[config.mk]
export PLATFORM = asap7
export DESIGN_NAME = sar_search_flat
export DESIGN_NICKNAME = d
export VERILOG_FILES = /design/src/rtl/sar_if.sv /design/src/rtl/sar_search.sv /design/src/flat_wrapper.sv
export SDC_FILE = /design/constraint.sdc
export NUM_CORES = 1
export LEC_CHECK = 0
export BUFFER_PORTS_ARGS = -buffer_cell BUFx3_ASAP7_75t_R
export CORE_MARGIN = 1.2
export CORE_UTILIZATION = 35
export CORNER = BC
export DETAILED_ROUTE_END_ITERATION = 6
export HOLD_SLACK_MARGIN = 2.0
export SYNTH_ARGS = -nofsm -noshare
export SYNTH_HDL_FRONTEND = slang
export SYNTH_SLANG_ARGS = --single-unit
[constraint.sdc]
# times in ps, capacitances in fF
create_clock -name clk -period 170 [get_ports clk]
set_input_delay 34 -clock clk [delete_from_list [all_inputs] [get_ports clk]]
set_output_delay 34 -clock clk [all_outputs]
set_load 2 [all_outputs]
[src/rtl/sar_if.sv]
// Comparator-side bundle for the successive-approximation search controller.
// master = the controller, slave = comparator/requester side.
interface sar_if #(
    parameter int N = 4
);
    logic         start;
    logic         GT;
    logic         LT;
    logic         EQ;
    logic [N-1:0] trial;
    logic [N-1:0] result;
    logic         busy;
    logic         done;
    logic         err;

    modport master (
        input  start, GT, LT, EQ,
        output trial, result, busy, done, err
    );

    modport slave (
        output start, GT, LT, EQ,
        input  trial, result, busy, done, err
    );
endinterface

[src/rtl/sar_search.sv]
// Successive-approximation controller: drives trial values into a magnitude
// comparator and resolves one bit per cycle, MSB first.
//
// state  | meaning
// IDLE   | waiting for start, trial held at 0
// SEARCH | one bit resolved per edge, idx counts down from N-1
module sar_search #(
    parameter int N = 4
) (
    input  logic  clk,
    input  logic  rst,
    sar_if.master bus
);
    localparam int IW = (N > 1) ? $clog2(N) : 1;

    typedef enum logic {
        IDLE   = 1'b0,
        SEARCH = 1'b1
    } state_t;

    state_t        state, state_n;
    logic [N-1:0]  trial_q, trial_n;
    logic [N-1:0]  result_q, result_n;
    logic [IW-1:0] idx_q, idx_n;
    logic          done_q, done_n;
    logic          err_q, err_n;
    logic          keep;
    logic          onehot;

    always_ff @(posedge clk or posedge rst) begin
        if (rst) begin
            state    <= IDLE;
            trial_q  <= '0;
            result_q <= '0;
            idx_q    <= IW'(N - 1);
            done_q   <= 1'b0;
            err_q    <= 1'b0;
        end else begin
            state    <= state_n;
            trial_q  <= trial_n;
            result_q <= result_n;
            idx_q    <= idx_n;
            done_q   <= done_n;
            err_q    <= err_n;
        end
    end

    always_comb begin
        state_n  = state;
        trial_n  = trial_q;
        result_n = result_q;
        idx_n    = idx_q;
        done_n   = 1'b0;
        err_n    = err_q;
        // Contradictory flags still resolve through keep; err only records them.
        keep     = (bus.GT | bus.EQ) & ~bus.LT;
        onehot   = ({bus.GT, bus.LT, bus.EQ} == 3'b100) ||
                   ({bus.GT, bus.LT, bus.EQ} == 3'b010) ||
                   ({bus.GT, bus.LT, bus.EQ} == 3'b001);
        unique case (state)
            IDLE: begin
                if (bus.start) begin
                    state_n = SEARCH;
                    trial_n = {1'b1, {(N-1){1'b0}}};
                    idx_n   = IW'(N - 1);
                    err_n   = 1'b0;
                end
            end
            SEARCH: begin
                trial_n[idx_q] = keep;
                if (!onehot) begin
                    err_n = 1'b1;
                end
                if (idx_q != '0) begin
                    trial_n[idx_q - IW'(1)] = 1'b1;
                    idx_n = idx_q - IW'(1);
                end else begin
                    result_n = trial_n;
                    done_n   = 1'b1;
                    state_n  = IDLE;
                    trial_n  = '0;
                    idx_n    = IW'(N - 1);
                end
            end
            default: begin
                state_n = IDLE;
            end
        endcase
    end

    assign bus.trial  = trial_q;
    assign bus.result = result_q;
    assign bus.busy   = (state == SEARCH);
    assign bus.done   = done_q;
    assign bus.err    = err_q;
endmodule

[src/flat_wrapper.sv]
// flat-port wrapper written by rule: the top's interface ports become plain ports
module sar_search_flat 
#(
    parameter int N = 4
)
  (clk, rst, bus_start, bus_GT, bus_LT, bus_EQ, bus_trial, bus_result, bus_busy, bus_done, bus_err);
  sar_if #(.N(N)) bus_i ();
  input  logic clk;
  input  logic rst;
  input wire logic [$bits(bus_i.start)-1:0] bus_start;
  input wire logic [$bits(bus_i.GT)-1:0] bus_GT;
  input wire logic [$bits(bus_i.LT)-1:0] bus_LT;
  input wire logic [$bits(bus_i.EQ)-1:0] bus_EQ;
  output wire logic [$bits(bus_i.trial)-1:0] bus_trial;
  output wire logic [$bits(bus_i.result)-1:0] bus_result;
  output wire logic [$bits(bus_i.busy)-1:0] bus_busy;
  output wire logic [$bits(bus_i.done)-1:0] bus_done;
  output wire logic [$bits(bus_i.err)-1:0] bus_err;
  assign bus_i.start = bus_start;
  assign bus_i.GT = bus_GT;
  assign bus_i.LT = bus_LT;
  assign bus_i.EQ = bus_EQ;
  assign bus_trial = bus_i.trial;
  assign bus_result = bus_i.result;
  assign bus_busy = bus_i.busy;
  assign bus_done = bus_i.done;
  assign bus_err = bus_i.err;
  sar_search #(.N(N)) u_core (.clk(clk), .rst(rst), .bus(bus_i));
endmodule
[asap7_excerpts/config.mk]
# Some lines of asap7/config.mk
# The design's config.mk overrides what is set with ?=.
export DONT_USE_CELLS          = *x1p*_ASAP7* *xp*_ASAP7*
export DONT_USE_CELLS          += SDF* ICG*
export IO_PLACER_H             ?= M4
export IO_PLACER_V             ?= M5
export MIN_ROUTING_LAYER       ?= M2
export MIN_CLK_ROUTING_LAYER   ?= M4
export MAX_ROUTING_LAYER       ?= M7
[asap7_excerpts/tech.lef]
# Some lines of asap7/lef/asap7_tech_1x_201209.lef
LAYER M2
  TYPE ROUTING ;
  DIRECTION HORIZONTAL ;
  WIDTH 0.018 ;
  PITCH 0.045 0.036 ;
END M2
LAYER M3
  TYPE ROUTING ;
  DIRECTION VERTICAL ;
  PITCH 0.036 ;
  WIDTH 0.018 ;
END M3
LAYER M4
  TYPE ROUTING ;
  DIRECTION HORIZONTAL ;
  PITCH 0.048 ;
  WIDTH 0.024 ;
END M4
LAYER M5
  TYPE ROUTING ;
  DIRECTION VERTICAL ;
  PITCH 0.048 ;
  WIDTH 0.024 ;
END M5
LAYER M6
  TYPE ROUTING ;
  DIRECTION HORIZONTAL ;
  PITCH 0.064 ;
  WIDTH 0.032 ;
END M6
LAYER M7
  TYPE ROUTING ;
  DIRECTION VERTICAL ;
  PITCH 0.064 ;
  WIDTH 0.032 ;
  TYPE ROUTING ;
  DIRECTION VERTICAL ;
END M7
# Some lines of asap7/lef/asap7sc7p5t_28_R_1x_220121a.lef
SITE asap7sc7p5t
  CLASS CORE ;
  SIZE 0.054 BY 0.270 ;
END asap7sc7p5t
[asap7_excerpts/setRC.tcl]
# Some lines of asap7/setRC.tcl
# kohm/um and fF/um, for estimates until the routed wires are extracted.
set_layer_rc -layer M2 -resistance 4.62311E-02 -capacitance 1.84542E-01
set_layer_rc -layer M3 -resistance 3.63251E-02 -capacitance 1.53955E-01
set_layer_rc -layer M4 -resistance 2.03083E-02 -capacitance 1.89434E-01
set_layer_rc -layer M5 -resistance 1.93005E-02 -capacitance 1.71593E-01
set_layer_rc -layer M6 -resistance 1.18619E-02 -capacitance 1.76146E-01
set_layer_rc -layer M7 -resistance 1.25311E-02 -capacitance 1.47030E-01
set_wire_rc -signal -resistance 3.23151E-02 -capacitance 1.73323E-01
set_wire_rc -clock -resistance 5.13971E-02 -capacitance 1.44549E-01
[asap7_excerpts/cells.lib]
/* Parts of the Liberty data used for synthesis and timing (excerpt, values as in the source). It
   holds, for a selection of cell families, the type with the most instances after synthesis of the
   first run. Some cells of the worst setup path after synthesis of the first run are included.
   Delay tables are given for some arcs of that path, cut to the rows and columns near its slews and
   loads. Where several tables fit an arc's edges, the slowest sets its delay; tables that set no
   delay on this path are left out. Units and nominal conditions, the same in each file, are given
   once. Other cells, attributes and tables are omitted. */
/* asap7/lib/NLDM/asap7sc7p5t_AO_RVT_FF_nldm_211120.lib.gz */
library (asap7sc7p5t_AO_RVT_FF_nldm_211120) {
  delay_model : table_lookup;
  capacitive_load_unit (1,ff);
  leakage_power_unit : "1pW";
  time_unit : "1ps";
  voltage_unit : "1V";
  nom_temperature : 0;
  nom_voltage : 0.77;
  operating_conditions (PVT_0P77V_0C) {
    process : 1;
    temperature : 0;
    voltage : 0.77;
  }
  lu_table_template (delay_template_7x7_x1) {
    variable_1 : input_net_transition;
    variable_2 : total_output_net_capacitance;
  }
  cell (AO21x1_ASAP7_75t_R) {
    area : 0.08748;
    leakage_power () {
      value : 82.0151;
    }
    pin (Y) {
      direction : output;
      function : "(A1 * A2) + (B)";
    }
    pin (A1) {
      direction : input;
      capacitance : 0.620008;
    }
    pin (A2) {
      direction : input;
      capacitance : 0.634173;
    }
    pin (B) {
      direction : input;
      capacitance : 0.634463;
    }
  }
  cell (AO221x2_ASAP7_75t_R) {
    area : 0.16038;
    pin (Y) {
      direction : output;
      function : "(A1 * A2) + (B1 * B2) + (C)";
      timing () {
        related_pin : "C";
        timing_sense : positive_unate;
        timing_type : combinational;
        when : "(A1 * !A2 * !B1 * !B2)";
        cell_rise (delay_template_7x7_x1) {
          index_1 ("10, 20");
          index_2 ("1.44, 2.88");
          values ( \
            "17.3737, 19.8283", \
            "20.392, 22.8311" \
          );
        }
      }
    }
    pin (A1) {
      direction : input;
      capacitance : 0.523944;
    }
    pin (A2) {
      direction : input;
      capacitance : 0.489429;
    }
    pin (B1) {
      direction : input;
      capacitance : 0.570629;
    }
    pin (B2) {
      direction : input;
      capacitance : 0.537131;
    }
    pin (C) {
      direction : input;
      capacitance : 0.533998;
    }
  }
}
/* asap7/lib/NLDM/asap7sc7p5t_INVBUF_RVT_FF_nldm_220122.lib.gz */
library (asap7sc7p5t_INVBUF_RVT_FF_nldm_211120) {
  lu_table_template (delay_template_7x7_x1) {
    variable_1 : input_net_transition;
    variable_2 : total_output_net_capacitance;
  }
  cell (BUFx3_ASAP7_75t_R) {
    area : 0.08748;
    pin (Y) {
      direction : output;
      function : "A";
      timing () {
        related_pin : "A";
        timing_sense : positive_unate;
        timing_type : combinational;
        cell_rise (delay_template_7x7_x1) {
          index_1 ("10, 20, 40");
          index_2 ("5.76, 11.52");
          values ( \
            "17.6644, 22.9715", \
            "20.3944, 25.6585", \
            "24.0605, 29.4169" \
          );
        }
      }
    }
    pin (A) {
      direction : input;
      capacitance : 0.693513;
    }
  }
  cell (INVx1_ASAP7_75t_R) {
    area : 0.04374;
    leakage_power () {
      value : 32.6162;
    }
    pin (Y) {
      direction : output;
      function : "!A";
    }
    pin (A) {
      direction : input;
      capacitance : 0.683716;
    }
  }
}
/* asap7/lib/NLDM/asap7sc7p5t_SIMPLE_RVT_FF_nldm_211120.lib.gz */
library (asap7sc7p5t_SIMPLE_RVT_FF_nldm_250407) {
  lu_table_template (delay_template_7x7) {
    variable_1 : input_net_transition;
    variable_2 : total_output_net_capacitance;
  }
  cell (AND5x1_ASAP7_75t_R) {
    area : 0.11664;
    pin (Y) {
      direction : output;
      function : "(A * B * C * D * E)";
      timing () {
        related_pin : "C";
        timing_sense : positive_unate;
        timing_type : combinational;
        cell_rise (delay_template_7x7) {
          index_1 ("5, 10, 20");
          index_2 ("5.76, 11.52");
          values ( \
            "42.0192, 57.9313", \
            "42.8791, 58.7997", \
            "44.4403, 60.3535" \
          );
        }
      }
    }
    pin (A) {
      direction : input;
      capacitance : 0.565781;
    }
    pin (B) {
      direction : input;
      capacitance : 0.521039;
    }
    pin (C) {
      direction : input;
      capacitance : 0.519626;
    }
    pin (D) {
      direction : input;
      capacitance : 0.519304;
    }
    pin (E) {
      direction : input;
      capacitance : 0.560405;
    }
  }
}
/* asap7/lib/NLDM/asap7sc7p5t_SEQ_RVT_FF_nldm_220123.lib */
library (asap7sc7p5t_SEQ_RVT_FF_nldm_220123) {
  lu_table_template (delay_template_7x7) {
    variable_1 : input_net_transition;
    variable_2 : total_output_net_capacitance;
  }
  cell (DFFASRHQNx1_ASAP7_75t_R) {
    area : 0.37908;
    leakage_power () {
      value : 190.671;
    }
    pin (QN) {
      direction : output;
      function : "IQN";
      timing () {
        related_pin : "CLK";
        timing_sense : non_unate;
        timing_type : rising_edge;
        cell_rise (delay_template_7x7) {
          index_1 ("5, 10");
          index_2 ("1.44, 2.88, 5.76");
          values ( \
            "40.4758, 46.3054, 55.9834", \
            "42.001, 47.8334, 57.5094" \
          );
        }
      }
    }
    pin (CLK) {
      direction : input;
      capacitance : 0.503152;
    }
    pin (D) {
      direction : input;
      capacitance : 0.623429;
    }
    pin (RESETN) {
      direction : input;
      capacitance : 0.802909;
    }
    pin (SETN) {
      direction : input;
      capacitance : 1.16446;
    }
    ff (IQN,IQNN) {
      clear : "!SETN";
      clocked_on : "CLK";
      next_state : "!D";
      preset : "!RESETN";
    }
  }
}
# Yosys cells after proc, flatten, opt, wreduce, memory -nomap -nowiden
# Cells that the tools add are included.
# totals
output_inout_bits	11
ff_bits	13
word_cells	48
# op_classes
bitwise_logic	6
magnitude_cmp	4
muxes	19
n_eq_ne	5
reduce_logical	7
n_addsub	1
# ops
cell	n
1-bit two-way mux	8
4-bit two-way mux	2
4-bit one-hot mux with 2 select lines	1
2-bit by 3-bit < comparator with 1-bit output, second input constant	2
4-bit bitwise mux	1
1-bit demux with 2-bit select	2
2-bit by 1-bit >= comparator with 1-bit output, second input constant	2
2-bit two-way mux	2
2-bit != test, second input constant	2
4-bit OR	1
1-bit one-hot mux with 2 select lines	2
2-bit one-hot mux with 2 select lines	1
2-bit AND reduction	2
3-bit by 1-bit == test with 1-bit output, second input constant	1
3-bit by 2-bit == test with 1-bit output, second input constant	1
3-bit == test, second input constant	1
1-bit inverter	3
1-bit logical AND	2
1-bit logical OR	2
2-bit nonzero test	1
2-bit by 1-bit subtractor with 2-bit output, second input constant	1
1-bit bitwise AND	1
1-bit OR	1

# Depth between registers and ports, before layout
# Gate-level depths: netlist of the first run.
# logic_depth
ltp_word	8
depth_mapped	5
depth_no_buf	3

# Worst setup path before layout of the first run
# No wires, ideal clock.
# synth_path
path_type	register to register
startpoint	register u_core.idx_q[1]
endpoint	register u_core.trial_q[1] (netlist: u_core.bus.trial[1])
required_ps	155.2
t_arrival_ps	111.8
stages_incl_launch_ff	4
setup_ps	14.8
slack_ps	43.4
path_buffers	1
cell_sequence	DFFASRHQNx1 > BUFx3 > AND5x1 > AO221x2
# synth_via
elab_chain_cells	8
# synth_lines
element	line	text
from (decl)	sar_search.sv:24	logic [IW-1:0] idx_q, idx_n;
from (signal assigned)	sar_search.sv:35	idx_q <= IW'(N - 1);
from (signal assigned)	sar_search.sv:42	idx_q <= idx_n;
2-bit by 1-bit subtractor with 2-bit output, or another cell as far along	sar_search.sv:75	trial_n[idx_q - IW'(1)] = 1'b1;
2-bit by 3-bit < comparator with 1-bit output (not written as such), or another cell as far along	sar_search.sv:75	
1-bit logical AND (not written as such) / 1-bit two-way mux (equally long branches)	sar_search.sv:75, sar_search.sv:70	
1-bit two-way mux (not written as such) / 1-bit demux with 2-bit select (equally long branches)	sar_search.sv:75, sar_search.sv:70	
1-bit demux with 2-bit select / 4-bit bitwise mux (equally long branches)	sar_search.sv:75, sar_search.sv:70	
4-bit OR (no line)	--	
4-bit two-way mux (*)	sar_search.sv:74	if (idx_q != '0) begin
4-bit one-hot mux with 2 select lines (*)	sar_search.sv:60	unique case (state)
to (signal assigned)	sar_search.sv:40	trial_q <= trial_n;
to (decl)	sar_search.sv:22	logic [N-1:0] trial_q, trial_n;
# Every way passes the cells marked *; elsewhere a longest branch is shown, timed or not.
# A chain may end at the register's enable or synchronous reset.

# Worst setup path after layout of the first run
# layout_path
startpoint	register u_core.state (netlist: u_core.bus.busy)
endpoint	output bus_busy
# layout_lines
element	line	text
from (decl)	sar_search.sv:21	state_t state, state_n;
from (signal assigned)	sar_search.sv:39	state <= state_n;
to (decl)	flat_wrapper.sv:16	output wire logic [$bits(bus_i.busy)-1:0] bus_busy;
# No word-level cell between the ends.

# Use of the excerpt's cells after synthesis of the first run
# synth_cells_by_type
cell_type	n	area_um2
INVx1	16	0.700
DFFASRHQNx1	13	4.928
AO21x1	7	0.612
AO221x2	2	0.321
AND5x1	2	0.233
BUFx3	1	0.087
other types (20)	32	3.514
all cells	73	10.396

# Worst setup path after synthesis of the first run, arc by arc
# No wires, ideal clock.
# synth_path_start
path_type	register to register
launch_clock_arrival_ps	0.0
# synth_path_arcs
cell_type	pins	edge_in_out	in_slew_ps	output_load_fF	cell_delay_ps	out_arrival_ps
DFFASRHQNx1	CLK->QN	rise->rise	0.0	2.48	43.2	43.2
BUFx3	A->Y	rise->rise	24.9	7.19	22.6	65.8
AND5x1	C->Y	rise->rise	17.8	0.53	29.6	95.4
AO221x2	C->Y	rise->rise	11.2	0.62	16.4	111.8
# synth_path_end
t_arrival_ps	111.8
required_ps	155.2
slack_ps	43.4

==> out/qor.txt, run 1 <==
status: complete, no violations
Crit path required time: 136 ps
Ys Warns: 1
peak supply drop: 15.6 mV
CP Cell Sequence: INVx4 -> BUFx3
Skew-Pair Late Insertion Delay: 30 ps
Detailed Route Iter0 Violations: 28
Worst Setup Slack, final: 19.5 ps
pins over their slew limit: 0
largest net degree at the start of global routing: 14
slowest library cell on the worst path: DFFASRHQNx1
CP peak stage delay: 52 ps
async set or reset register ratio after synthesis: 1.00
clock-pin slew on the worst setup and hold paths: 17 ps
M4 WL: 20 µm
first-pass GRT wire length: 312 µm
CP Class: reg2out
post-route minimum period: 151 ps
Rel. slew slack: 0.732
Initial Util: 0.375
top_reg_cell synth: DFFASRHQNx1
hold buffer count at CTS: 0
CTS H-tree lvls: 1
RR Startpoint: u_core.idx_q[0]
Max Buffers Root-to-Sink: 2
Leak: 6.00 nW
R2R setup slack: 30 ps
RSZ-0062 raised after global routing: false
Unique masters post-synth: 26
number of antenna-violating nets in the routed design: 0
Num CTS Buffers: 3
fill count: 151
share of cells above drive strength 1: 0.359
num ports: 17
setup violators final: 0
Mapped Cells: 73
vias in the first global route: 682
Slew @ Worst Pin: 85.7 ps
Mean Syn Cell Area: 0.142 µm²
DRC violations left: 0
Max Freq: 6640 MHz
CP max FO: 13
# diodes: 0
first-pass detailed-route iteration total: 3
M2 WL: 75 µm
Die Area: 61.6 µm²
P per Cell Area: 53600 mW/mm²
root buf cell: BUFx2
GR Overflow Total: 0
Power Total: 0.000710 W
All-Layer GR Usage: 0.0409
setup TNS: 0 ps
largest area contributor in the netlist: DFFASRHQNx1
Startpoint Class: flop
final hold violations: 0
Die H: 7.85 µm
Avg WL per Cell: 1.32 µm
Post-Syn Area: 10.4 µm²
cells on worst reg2reg path: 3
Die X-Extent: 7.85 µm
Hold/Removal Path Class: in2async
CTS tree: done
Post-DP HPWL: 142 µm
max-cap violations: 0
Via density: 5.05
final WL: 186 µm
port buffer count: 16
area grow syn2layout: 27.5%
sequential area share after synthesis: 0.474
clock sink count: 13
Final Cycle Share: 0.885
crit end category: primary output
Synth area leaders: DFFASRHQNx1 47%, INVx1 6.7%, AO21x1 5.9%, OA21x2 3.9%, AOI21x1 3.4%
Place WS: 23.2 ps
routed via count: 712
R2R Path End: u_core.bus.trial[1]
Final GP Congestion: 0.464
highest routed metal layer: M5
Worst Skew: 1.63 ps
M3 Routed Length: 82 µm
CP arrival: 117 ps
Post-layout nets: 110
register bit total from synthesis: 13
Yosys top cell area share: 0.474
Row Count: 19
core area: 27.7 µm²
-- worst max-delay path: cells and delay by family, from the launching register on --
kind	cells	cell delay, ps
DFF	1	52
buffers and inverters	2	34
-- sequential cells by signal, indices dropped and copies added (netlist names) --
register and cells:
u_core.bus.result 4, u_core.bus.trial 4, u_core.idx_q 2, u_core.bus.busy 1
u_core.bus.done 1, u_core.bus.err 1
-- worst max path at each step --
stage,start,end,slack (ps),cells after the start
floorplan,u_core.idx_q[1],u_core.bus.trial[1],43,3
global placement,u_core.bus.busy,u_core.bus.trial[1],25,3
detailed placement,u_core.bus.busy,u_core.bus.trial[1],23,3
CTS,u_core.bus.busy,bus_busy,18,2
global route,u_core.bus.busy,bus_busy,14,2
finish,u_core.bus.busy,bus_busy,19,2
-- layer usage --
| metal | global-route usage | vias up |
|---|---|---|
| M1 | - | 288 |
| M2 | 0.0941 | 382 |
| M3 | 0.0702 | 35 |
| M4 | 0.0138 | 7 |
| M5 | 0.0254 | 0 |
| M6 | 0 | 0 |
| M7 | 0 | - |
-- cell type report --
class                           instances  area [µm²]  share of cell area
Tie cell                               13       0.569              0.0429
Sequential cell                        13        4.93               0.372
Multi-Input combinational cell         37        3.89               0.294
Tap cell                               38        1.11              0.0836
Inverter                               18       0.889              0.0671
Timing Repair Buffer                   18        1.57               0.119
Clock buffer                            4       0.292              0.0220
-- power breakdown --
group	total (W)	leakage (nW)	switching, W	internal, W
Sequential	0.000255	1.53	0.0000530	0.000202
Combinational	0.000386	4.30	0.000180	0.000207
Clock	0.0000680	0.174	0.0000367	0.0000313
-- repair_timing --
item	4_1_cts	5_1_grt
gates resized for setup	0	0
setup endpoints to repair	1	0
setup buffers	1	0
-- cells in the final DEF (no fill, tap or decap), types with 2 or more instances in the layout --
master,Yosys,routed
AND3x1,2,2
AND4x1,3,3
AND5x1,2,2
AO21x1,7,7
AO221x2,2,2
AO32x1,2,2
AOI21x1,3,3
BUFx2,0,4
BUFx3,1,18
DFFASRHQNx1,13,13
INVx1,16,16
NOR2x1,2,2
OA21x2,4,4
TIEHIx1,1,13
XNOR2x2,2,2
-- cells in the mapped netlist (2+ instances only) --
library cell,instances
AO32x1,2
AOI21x1,3
XNOR2x2,2
AO21x1,7
OA21x2,4
AO221x2,2
INVx1,16
BUFx6f,2
AND5x1,2
AND3x1,2
DFFASRHQNx1,13
AND4x1,3
NOR2x1,2
-- cells by family after synthesis --
| kind of cell | after synthesis | share of synthesized area |
|---|---|---|
| buf+inv | 22 | 0.147 |
| compound gates | 19 | 0.195 |
| simple gates | 16 | 0.149 |
| flops | 13 | 0.474 |
| xor+xnor | 2 | 0.0309 |
| other cells | 1 | 0.00421 |
-- through the flow --
stage,cell area (µm²),instances,utilization,hold slack (ps)
6_report,13.3,141,0.478,18.3
5_1_grt,13.3,141,0.478,17.2
4_1_cts,13.3,141,0.478,17.6
3_5_place_dp,12.9,136,0.465,39.6
3_3_place_gp,12.9,136,0.465,39.4
2_1_floorplan,10.9,85,-,37.5
(Power assumes the default switching activity.)
==> run 2: changes to the inputs <==
--- a/config.mk
+++ b/config.mk
@@ -5,7 +5,9 @@
 export SDC_FILE = /design/constraint.sdc
 export NUM_CORES = 1
 export LEC_CHECK = 0
+export ABC_AREA = 1
 export BUFFER_PORTS_ARGS = -buffer_cell BUFx3_ASAP7_75t_R
+export CAP_MARGIN = 20
 export CORE_MARGIN = 1.2
 export CORE_UTILIZATION = 35
 export CORNER = BC
==> run 2 against run 1 <==
- design area grew 3.6%
- highest routed layer unchanged
- routed wire length shrank 2.7%
- register-to-register slack lost 12 ps
- synthesized area grew 1.8%
==> out/qor.txt, run 2 <==
num ports: 17 (unchanged)
status: complete, no violations
adder-cell area share of the yosys netlist: 0 (unchanged)
P per Cell Area: 53000 mW/mm² (-1.1%)
Skew-Pair Late Insertion Delay: 30 ps (about the same)
peak supply drop: 18.6 mV (+19%)
most frequent cells in the layout: 17 x INVx1, 17 x BUFx3, 13 x DFFASRHQNx1, 13 x TIEHIx1, 8 x NOR2x1
fill count: 180 (+19%)
family with the most delay on the worst path: flip-flops
Post-DP HPWL: 151 µm (+6.6%)
final WL: 181 µm (-2.7%)
core area: 28.0 µm² (+1.0%)
GR Overflow Total: 0 (unchanged)
root buf cell: BUFx2
Final GP Congestion: 0.456 (-1.9%)
setup violators final: 0 (unchanged)
first-pass GRT wire length: 299 µm (-4.2%)
hold buffer count at CTS: 0 (unchanged)
largest area contributor in the netlist: DFFASRHQNx1
clock-pin slew on the worst setup and hold paths: 17 ps (about the same)
All-Layer GR Usage: 0.0395 (-0.00148)
Post-Syn Area: 10.6 µm² (+1.8%)
largest family of logic cells by synthesized area: simple AND/OR/NAND/NOR gates
CP Cell Sequence: INVx3 -> BUFx3
first-pass detailed-route iteration total: 1 (-2)
number of antenna-violating nets in the routed design: 0 (unchanged)
Die H: 7.90 µm (+0.64%)
Mean Syn Cell Area: 0.134 µm² (-5.9%)
share of cells above drive strength 1: 0.282 (-0.0774)
Avg WL per Cell: 1.22 µm (-7.3%)
Ys Warns: 1 (unchanged)
RSZ-0062 raised after global routing: false
CTS H-tree lvls: 1 (unchanged)
Compound-Gate Fraction of Synth Area: 0.189 (-0.00625)
CP arrival: 130 ps (+14 ps)
CP Class: reg2out
sequential area share after synthesis: 0.466 (-0.00849)
Leak: 6.32 nW (+5.4%)
most numerous cell in the Yosys netlist: INVx1
Initial Util: 0.378 (+0.00304)
Startpoint Class: flop
Synth area leaders: DFFASRHQNx1 47%, INVx1 7.0%, NOR2x1 6.6%, OAI21x1 6.6%, AO21x1 5.8%
Final Cycle Share: 0.965 (+0.0801)
CTS tree: done
postcts setup bufs: 0 (-1)
Crit path required time: 136 ps (about the same)
Yosys top cell area share: 0.466 (-0.00849)
async set or reset register ratio after synthesis: 1.00 (unchanged)
Post-layout nets: 117 (+6.4%)
Slew @ Worst Pin: 65.2 ps (-20.4 ps)
Worst Skew: 1.91 ps (+0.277 ps)
Max Freq: 6090 MHz (-8.3%)
xor-xnor portion of the synthesized cell area: 0.0152 (-0.0157)
Unique masters post-synth: 19 (-27%)
setup TNS: 0 ps (unchanged)
final hold violations: 0 (unchanged)
routed via count: 741 (+4.1%)
Rel. slew slack: 0.796 (+0.0638)
Detailed Route Iter0 Violations: 0 (-100%)
PostCTS Resize Cnt: 0 (unchanged)
Num CTS Buffers: 3 (unchanged)
slowest library cell on the worst path: DFFASRHQNx1
post-synthesis simple-gate area fraction: 0.218 (+0.0690)
CP peak stage delay: 57 ps (+5 ps)
Mapped Cells: 79 (+8.2%)
Via density: 5.01 (-0.85%)
top_reg_cell synth: DFFASRHQNx1
post-route minimum period: 164 ps (+13.6 ps)
DRC violations left: 0 (unchanged)
pins over their slew limit: 0 (unchanged)
Critical path buffers and inverters: 2 (unchanged)
Max Buffers Root-to-Sink: 2 (unchanged)
CP max FO: 9 (-4)
max-cap violations: 0 (unchanged)
synth cell count leaders: 17 x INVx1, 13 x DFFASRHQNx1, 8 x NOR2x1, 7 x AO21x1, 7 x NAND2x1
vias in the first global route: 692 (+1.5%)
port buffer count: 16 (unchanged)
Fin Hold WS: 9.16 ps (-9.17 ps)
Row Count: 19 (unchanged)
# diodes: 0 (unchanged)
Die Area: 62.4 µm² (+1.3%)
register bit total from synthesis: 13 (unchanged)
area grow syn2layout: 29.8%
clock sink count: 13 (unchanged)
Hold/Removal Path Class: in2async
largest net degree at the start of global routing: 10 (-4)
crit end category: primary output
Die X-Extent: 7.90 µm (+0.64%)
run 2: cell count changes in the layout (fill, tap and decap cells not counted), moves of 2 or more:
cell     previous run  this run
NAND2x1             1         7
NOR2x1              2         8
OAI21x1             0         6
OA21x2              4         0
AND2x2              1         3
AND5x1              2         0
AO221x2             2         0
AO32x1              2         0
AOI21x1             3         5
INVx3               0         2
XNOR2x2             2         0
run 2: kinds of logic (layout without fill, tap and decap cells):
| kind of cell | after synthesis | count (layout) |
|---|---|---|
| other | 1 | 13 |
| AND/OR/NAND/NOR | 24 | 24 |
| XOR/XNOR | 1 | 1 |
| flip-flops | 13 | 13 |
| AO/OA/AOI/OAI | 19 | 19 |
| buffers and inverters | 21 | 40 |
run 2: final timing paths:
kind                                            from                    to  slack (ps)  depth (start not counted)
min in group clk                           bus_start   u_core.bus.trial[0]          25                          3
worst max-delay path                 u_core.bus.busy              bus_busy           6                          2
worst min-delay path                             rst   u_core.bus.trial[2]           9                          2
worst min register to register  u_core.bus.result[1]  u_core.bus.result[1]          39                          1
max in group asynchronous                        rst  u_core.bus.result[1]         121                          3
worst max register to register       u_core.idx_q[0]  u_core.bus.result[3]          18                          4
run 2: final cells by class:
type | instances | area, µm² | area share
tie | 13 | 0.569 | 0.0414
sequential | 13 | 4.93 | 0.359
multi-input combinational | 44 | 4.46 | 0.325
clock buffer | 4 | 0.292 | 0.0212
tap | 38 | 1.11 | 0.0807
timing repair buffer | 17 | 1.49 | 0.108
inverter | 19 | 0.889 | 0.0648
run 2: routing by layer:
layer | up-vias | GRT usage | routed length [µm]
M6 | 0 | 0 | 0
M5 | 0 | 0.0196 | 8
M4 | 12 | 0.0212 | 18
M7 | - | 0 | 0
M3 | 30 | 0.0749 | 86
M1 | 287 | - | -
M2 | 412 | 0.0793 | 67
run 2: power by group:
group / total [W] / internal [W] / leakage [nW] / switching (W)
Combinational: 0.000400 / 0.000183 / 4.61 / 0.000218
Clock: 0.0000684 / 0.0000313 / 0.174 / 0.0000371
Sequential: 0.000259 / 0.000202 / 1.54 / 0.0000571
Total: 0.000728 / 0.000416 / 6.32 / 0.000312
run 2: worst reg2reg max path: stages (launching register included):
cell and delay [ps]:
DFFASRHQNx1 69, AND2x4 29, NAND2x2 18, INVx3 13, AOI21x1 10
run 2: stage by stage:
| stage | cell area (µm²) | std cells | total power [W] | util | worst slack (ps) |
|---|---|---|---|---|---|
| floorplan | 11.1 | 91 | 0.000583 | - | 36.9 |
| global placement | 13.4 | 144 | 0.000665 | 0.480 | 24.7 |
| detailed placement | 13.4 | 144 | 0.000667 | 0.480 | 23.1 |
| CTS | 13.7 | 148 | 0.000734 | 0.491 | 5.26 |
| global route | 13.7 | 148 | 0.000761 | 0.491 | 1.19 |
| finish | 13.7 | 148 | 0.000728 | 0.491 | 5.88 |
==> run 3: changes to the inputs <==
--- a/config.mk
+++ b/config.mk
@@ -11,8 +11,10 @@
 export CORE_MARGIN = 1.2
 export CORE_UTILIZATION = 35
 export CORNER = BC
+export CTS_CLUSTER_SIZE = 8
 export DETAILED_ROUTE_END_ITERATION = 6
 export HOLD_SLACK_MARGIN = 2.0
+export PLACE_DENSITY = 0.62
 export SYNTH_ARGS = -nofsm -noshare
 export SYNTH_HDL_FRONTEND = slang
 export SYNTH_SLANG_ARGS = --single-unit
==> run 3 against run 2 <==
- register-to-register slack about the same
- combinational power about the same
- flip-flop and latch count unchanged
- first-iteration DRC count up 17
- utilization unchanged
- hold slack better by 1.8 ps
- design area unchanged
- worst setup slack worse by 0.51 ps
- via count down 0.27%
- fmax down 0.31%
- total power up 0.22%
- largest power group unchanged
==> out/qor.txt, run 3 (synthesized netlist as in run 2, its figures left out) <==
status: complete, no violations
setup TNS: 0 ps (unchanged)
clock-pin slew on the worst setup and hold paths: 18 ps (about the same)
Switch Pwr: 0.000313 W (+0.53%)
Die Area: 62.4 µm² (unchanged)
Initial Util: 0.378 (unchanged)
CP arrival: 131 ps (about the same)
crit end category: primary output
P per Cell Area: 53100 mW/mm² (+0.22%)
final core utilization: 0.491 (unchanged)
Post-DP HPWL: 149 µm (-1.3%)
Row Count: 19 (unchanged)
CP Class: reg2out
Worst Skew: 2.13 ps (+0.218 ps)
area grow syn2layout: 29.8% (unchanged)
# diodes: 0 (unchanged)
Final Cycle Share: 0.968 (+0.00301)
Crit path required time: 136 ps (about the same)
CTS tree: done
share of cells above drive strength 1: 0.282 (unchanged)
Max Freq: 6070 MHz (-0.31%)
DRC violations left: 0 (unchanged)
Detailed Route Iter0 Violations: 17 (+17)
peak supply drop: 16.4 mV (-12%)
post-route minimum period: 165 ps (+0.511 ps)
Net Sw Frac: 0.430 (+0.00133)
pins over their slew limit: 0 (unchanged)
Hold/Removal Path Class: in2async
setup violators final: 0 (unchanged)
Final GP Congestion: 0.468 (+2.8%)
final WL: 184 µm (+1.7%)
M3 Routed Length: 82 µm (-4.7%)
Clk network pwr share: 0.096 (+0.002)
Post-layout nets: 117 (unchanged)
max-cap violations: 0 (unchanged)
first-pass detailed-route iteration total: 2 (+1)
Startpoint Class: flop
M4 WL: 23 µm (+28%)
hold buffer count at CTS: 0 (unchanged)
largest net degree at the start of global routing: 10 (unchanged)
final hold violations: 0 (unchanged)
RSZ-0062 raised after global routing: false
All-Layer GR Usage: 0.0412 (+0.00176)
root buf cell: BUFx2
Via density: 4.99 (-0.27%)
GR Overflow Total: 0 (unchanged)
Comb power frac: 0.550 (about the same)
PostCTS Resize Cnt: 0 (unchanged)
M2 WL: 73 µm (+9.0%)
CP max FO: 9 (unchanged)
Slew @ Worst Pin: 65.1 ps (-0.149 ps)
first-pass GRT wire length: 314 µm (+5.0%)
Num CTS Buffers: 3 (unchanged)
Die X-Extent: 7.90 µm (unchanged)
Rel. slew slack: 0.797 (about the same)
Seq pwr share: 0.354 (-0.002)
num ports: 17 (unchanged)
routed via count: 739 (-0.27%)
Die H: 7.90 µm (unchanged)
cells on worst reg2reg path: 4 (unchanged)
core area: 28.0 µm² (unchanged)
clock sink count: 13 (unchanged)
number of antenna-violating nets in the routed design: 0 (unchanged)
most frequent cells in the layout: 17 x INVx1, 17 x BUFx3, 13 x DFFASRHQNx1, 13 x TIEHIx1, 8 x NOR2x1
Avg WL per Cell: 1.24 µm (+1.7%)
Max Buffers Root-to-Sink: 2 (unchanged)
Pint: 0.000416 W (about the same)
port buffer count: 16 (unchanged)
vias in the first global route: 671 (-3.0%)
Leak: 6.32 nW (unchanged)
Skew-Pair Late Insertion Delay: 31 ps (about the same)
postcts setup bufs: 0 (unchanged)
CTS H-tree lvls: 1 (unchanged)
-- run 3: cell counts in the layout (fill, tap and decap cells not counted) --
Identical to the previous run, type by type.
-- run 3: per-layer routing --
metal | part of all wire | track usage | up-vias
M1 | - | - | 287
M2 | 0.40 | 0.0888 | 391
M3 | 0.45 | 0.0786 | 49
M4 | 0.13 | 0.0191 | 12
M5 | 0.027 | 0.0161 | 0
M6 | 0 | 0 | 0
M7 | 0 | 0 | -
-- run 3: worst max-delay path, stage by stage, from the launching register on --
cell	delay (ps)
DFFASRHQNx1	58
INVx3	22
BUFx3	19
-- run 3: through the flow --
| stage | hold WS [ps] | area, µm² | cells | power [W] | setup slack, ps |
|---|---|---|---|---|---|
| CTS | 11.8 | 13.7 | 148 | 0.000734 | 5.68 |
| detailed placement | 39.5 | 13.4 | 144 | 0.000666 | 23.3 |
| finish | 11.0 | 13.7 | 148 | 0.000729 | 5.37 |
| floorplan | 37.5 | 11.1 | 91 | 0.000583 | 36.9 |
| global route | 11.4 | 13.7 | 148 | 0.000765 | 0.983 |
| global placement | 40.1 | 13.4 | 144 | 0.000666 | 24.9 |
-- run 3: final timing paths --
kind                                       from                   end  slack [ps]
setup / recovery                u_core.bus.busy              bus_busy           5
hold / removal                              rst  u_core.bus.result[1]          11
setup reg to reg                u_core.idx_q[0]  u_core.bus.result[3]          19
hold reg to reg            u_core.bus.result[2]  u_core.bus.result[2]          39
max in group asynchronous                   rst       u_core.bus.busy         118
min in group clk                      bus_start   u_core.bus.trial[0]          24
-- run 3: power by group through the flow --
stage / clock network [W] / registers (W) / logic (W)
final: 0.0000698 / 0.000258 / 0.000401
after global routing: 0.0000747 / 0.000263 / 0.000427
after CTS: 0.0000703 / 0.000258 / 0.000406
after detailed placement: 0 / 0.000262 / 0.000404
after global placement: 0 / 0.000262 / 0.000404
after floorplan: 0 / 0.000235 / 0.000347
-- run 3: layout make-up --
| cell class | instances | area (µm²) |
|---|---|---|
| timing repair buffer | 17 | 1.49 |
| fill | 171 | 14.2 |
| multi-input combinational | 44 | 4.46 |
| clock buffer | 4 | 0.292 |
| tie | 13 | 0.569 |
| sequential | 13 | 4.93 |
| tap | 38 | 1.11 |
| inverter | 19 | 0.889 |
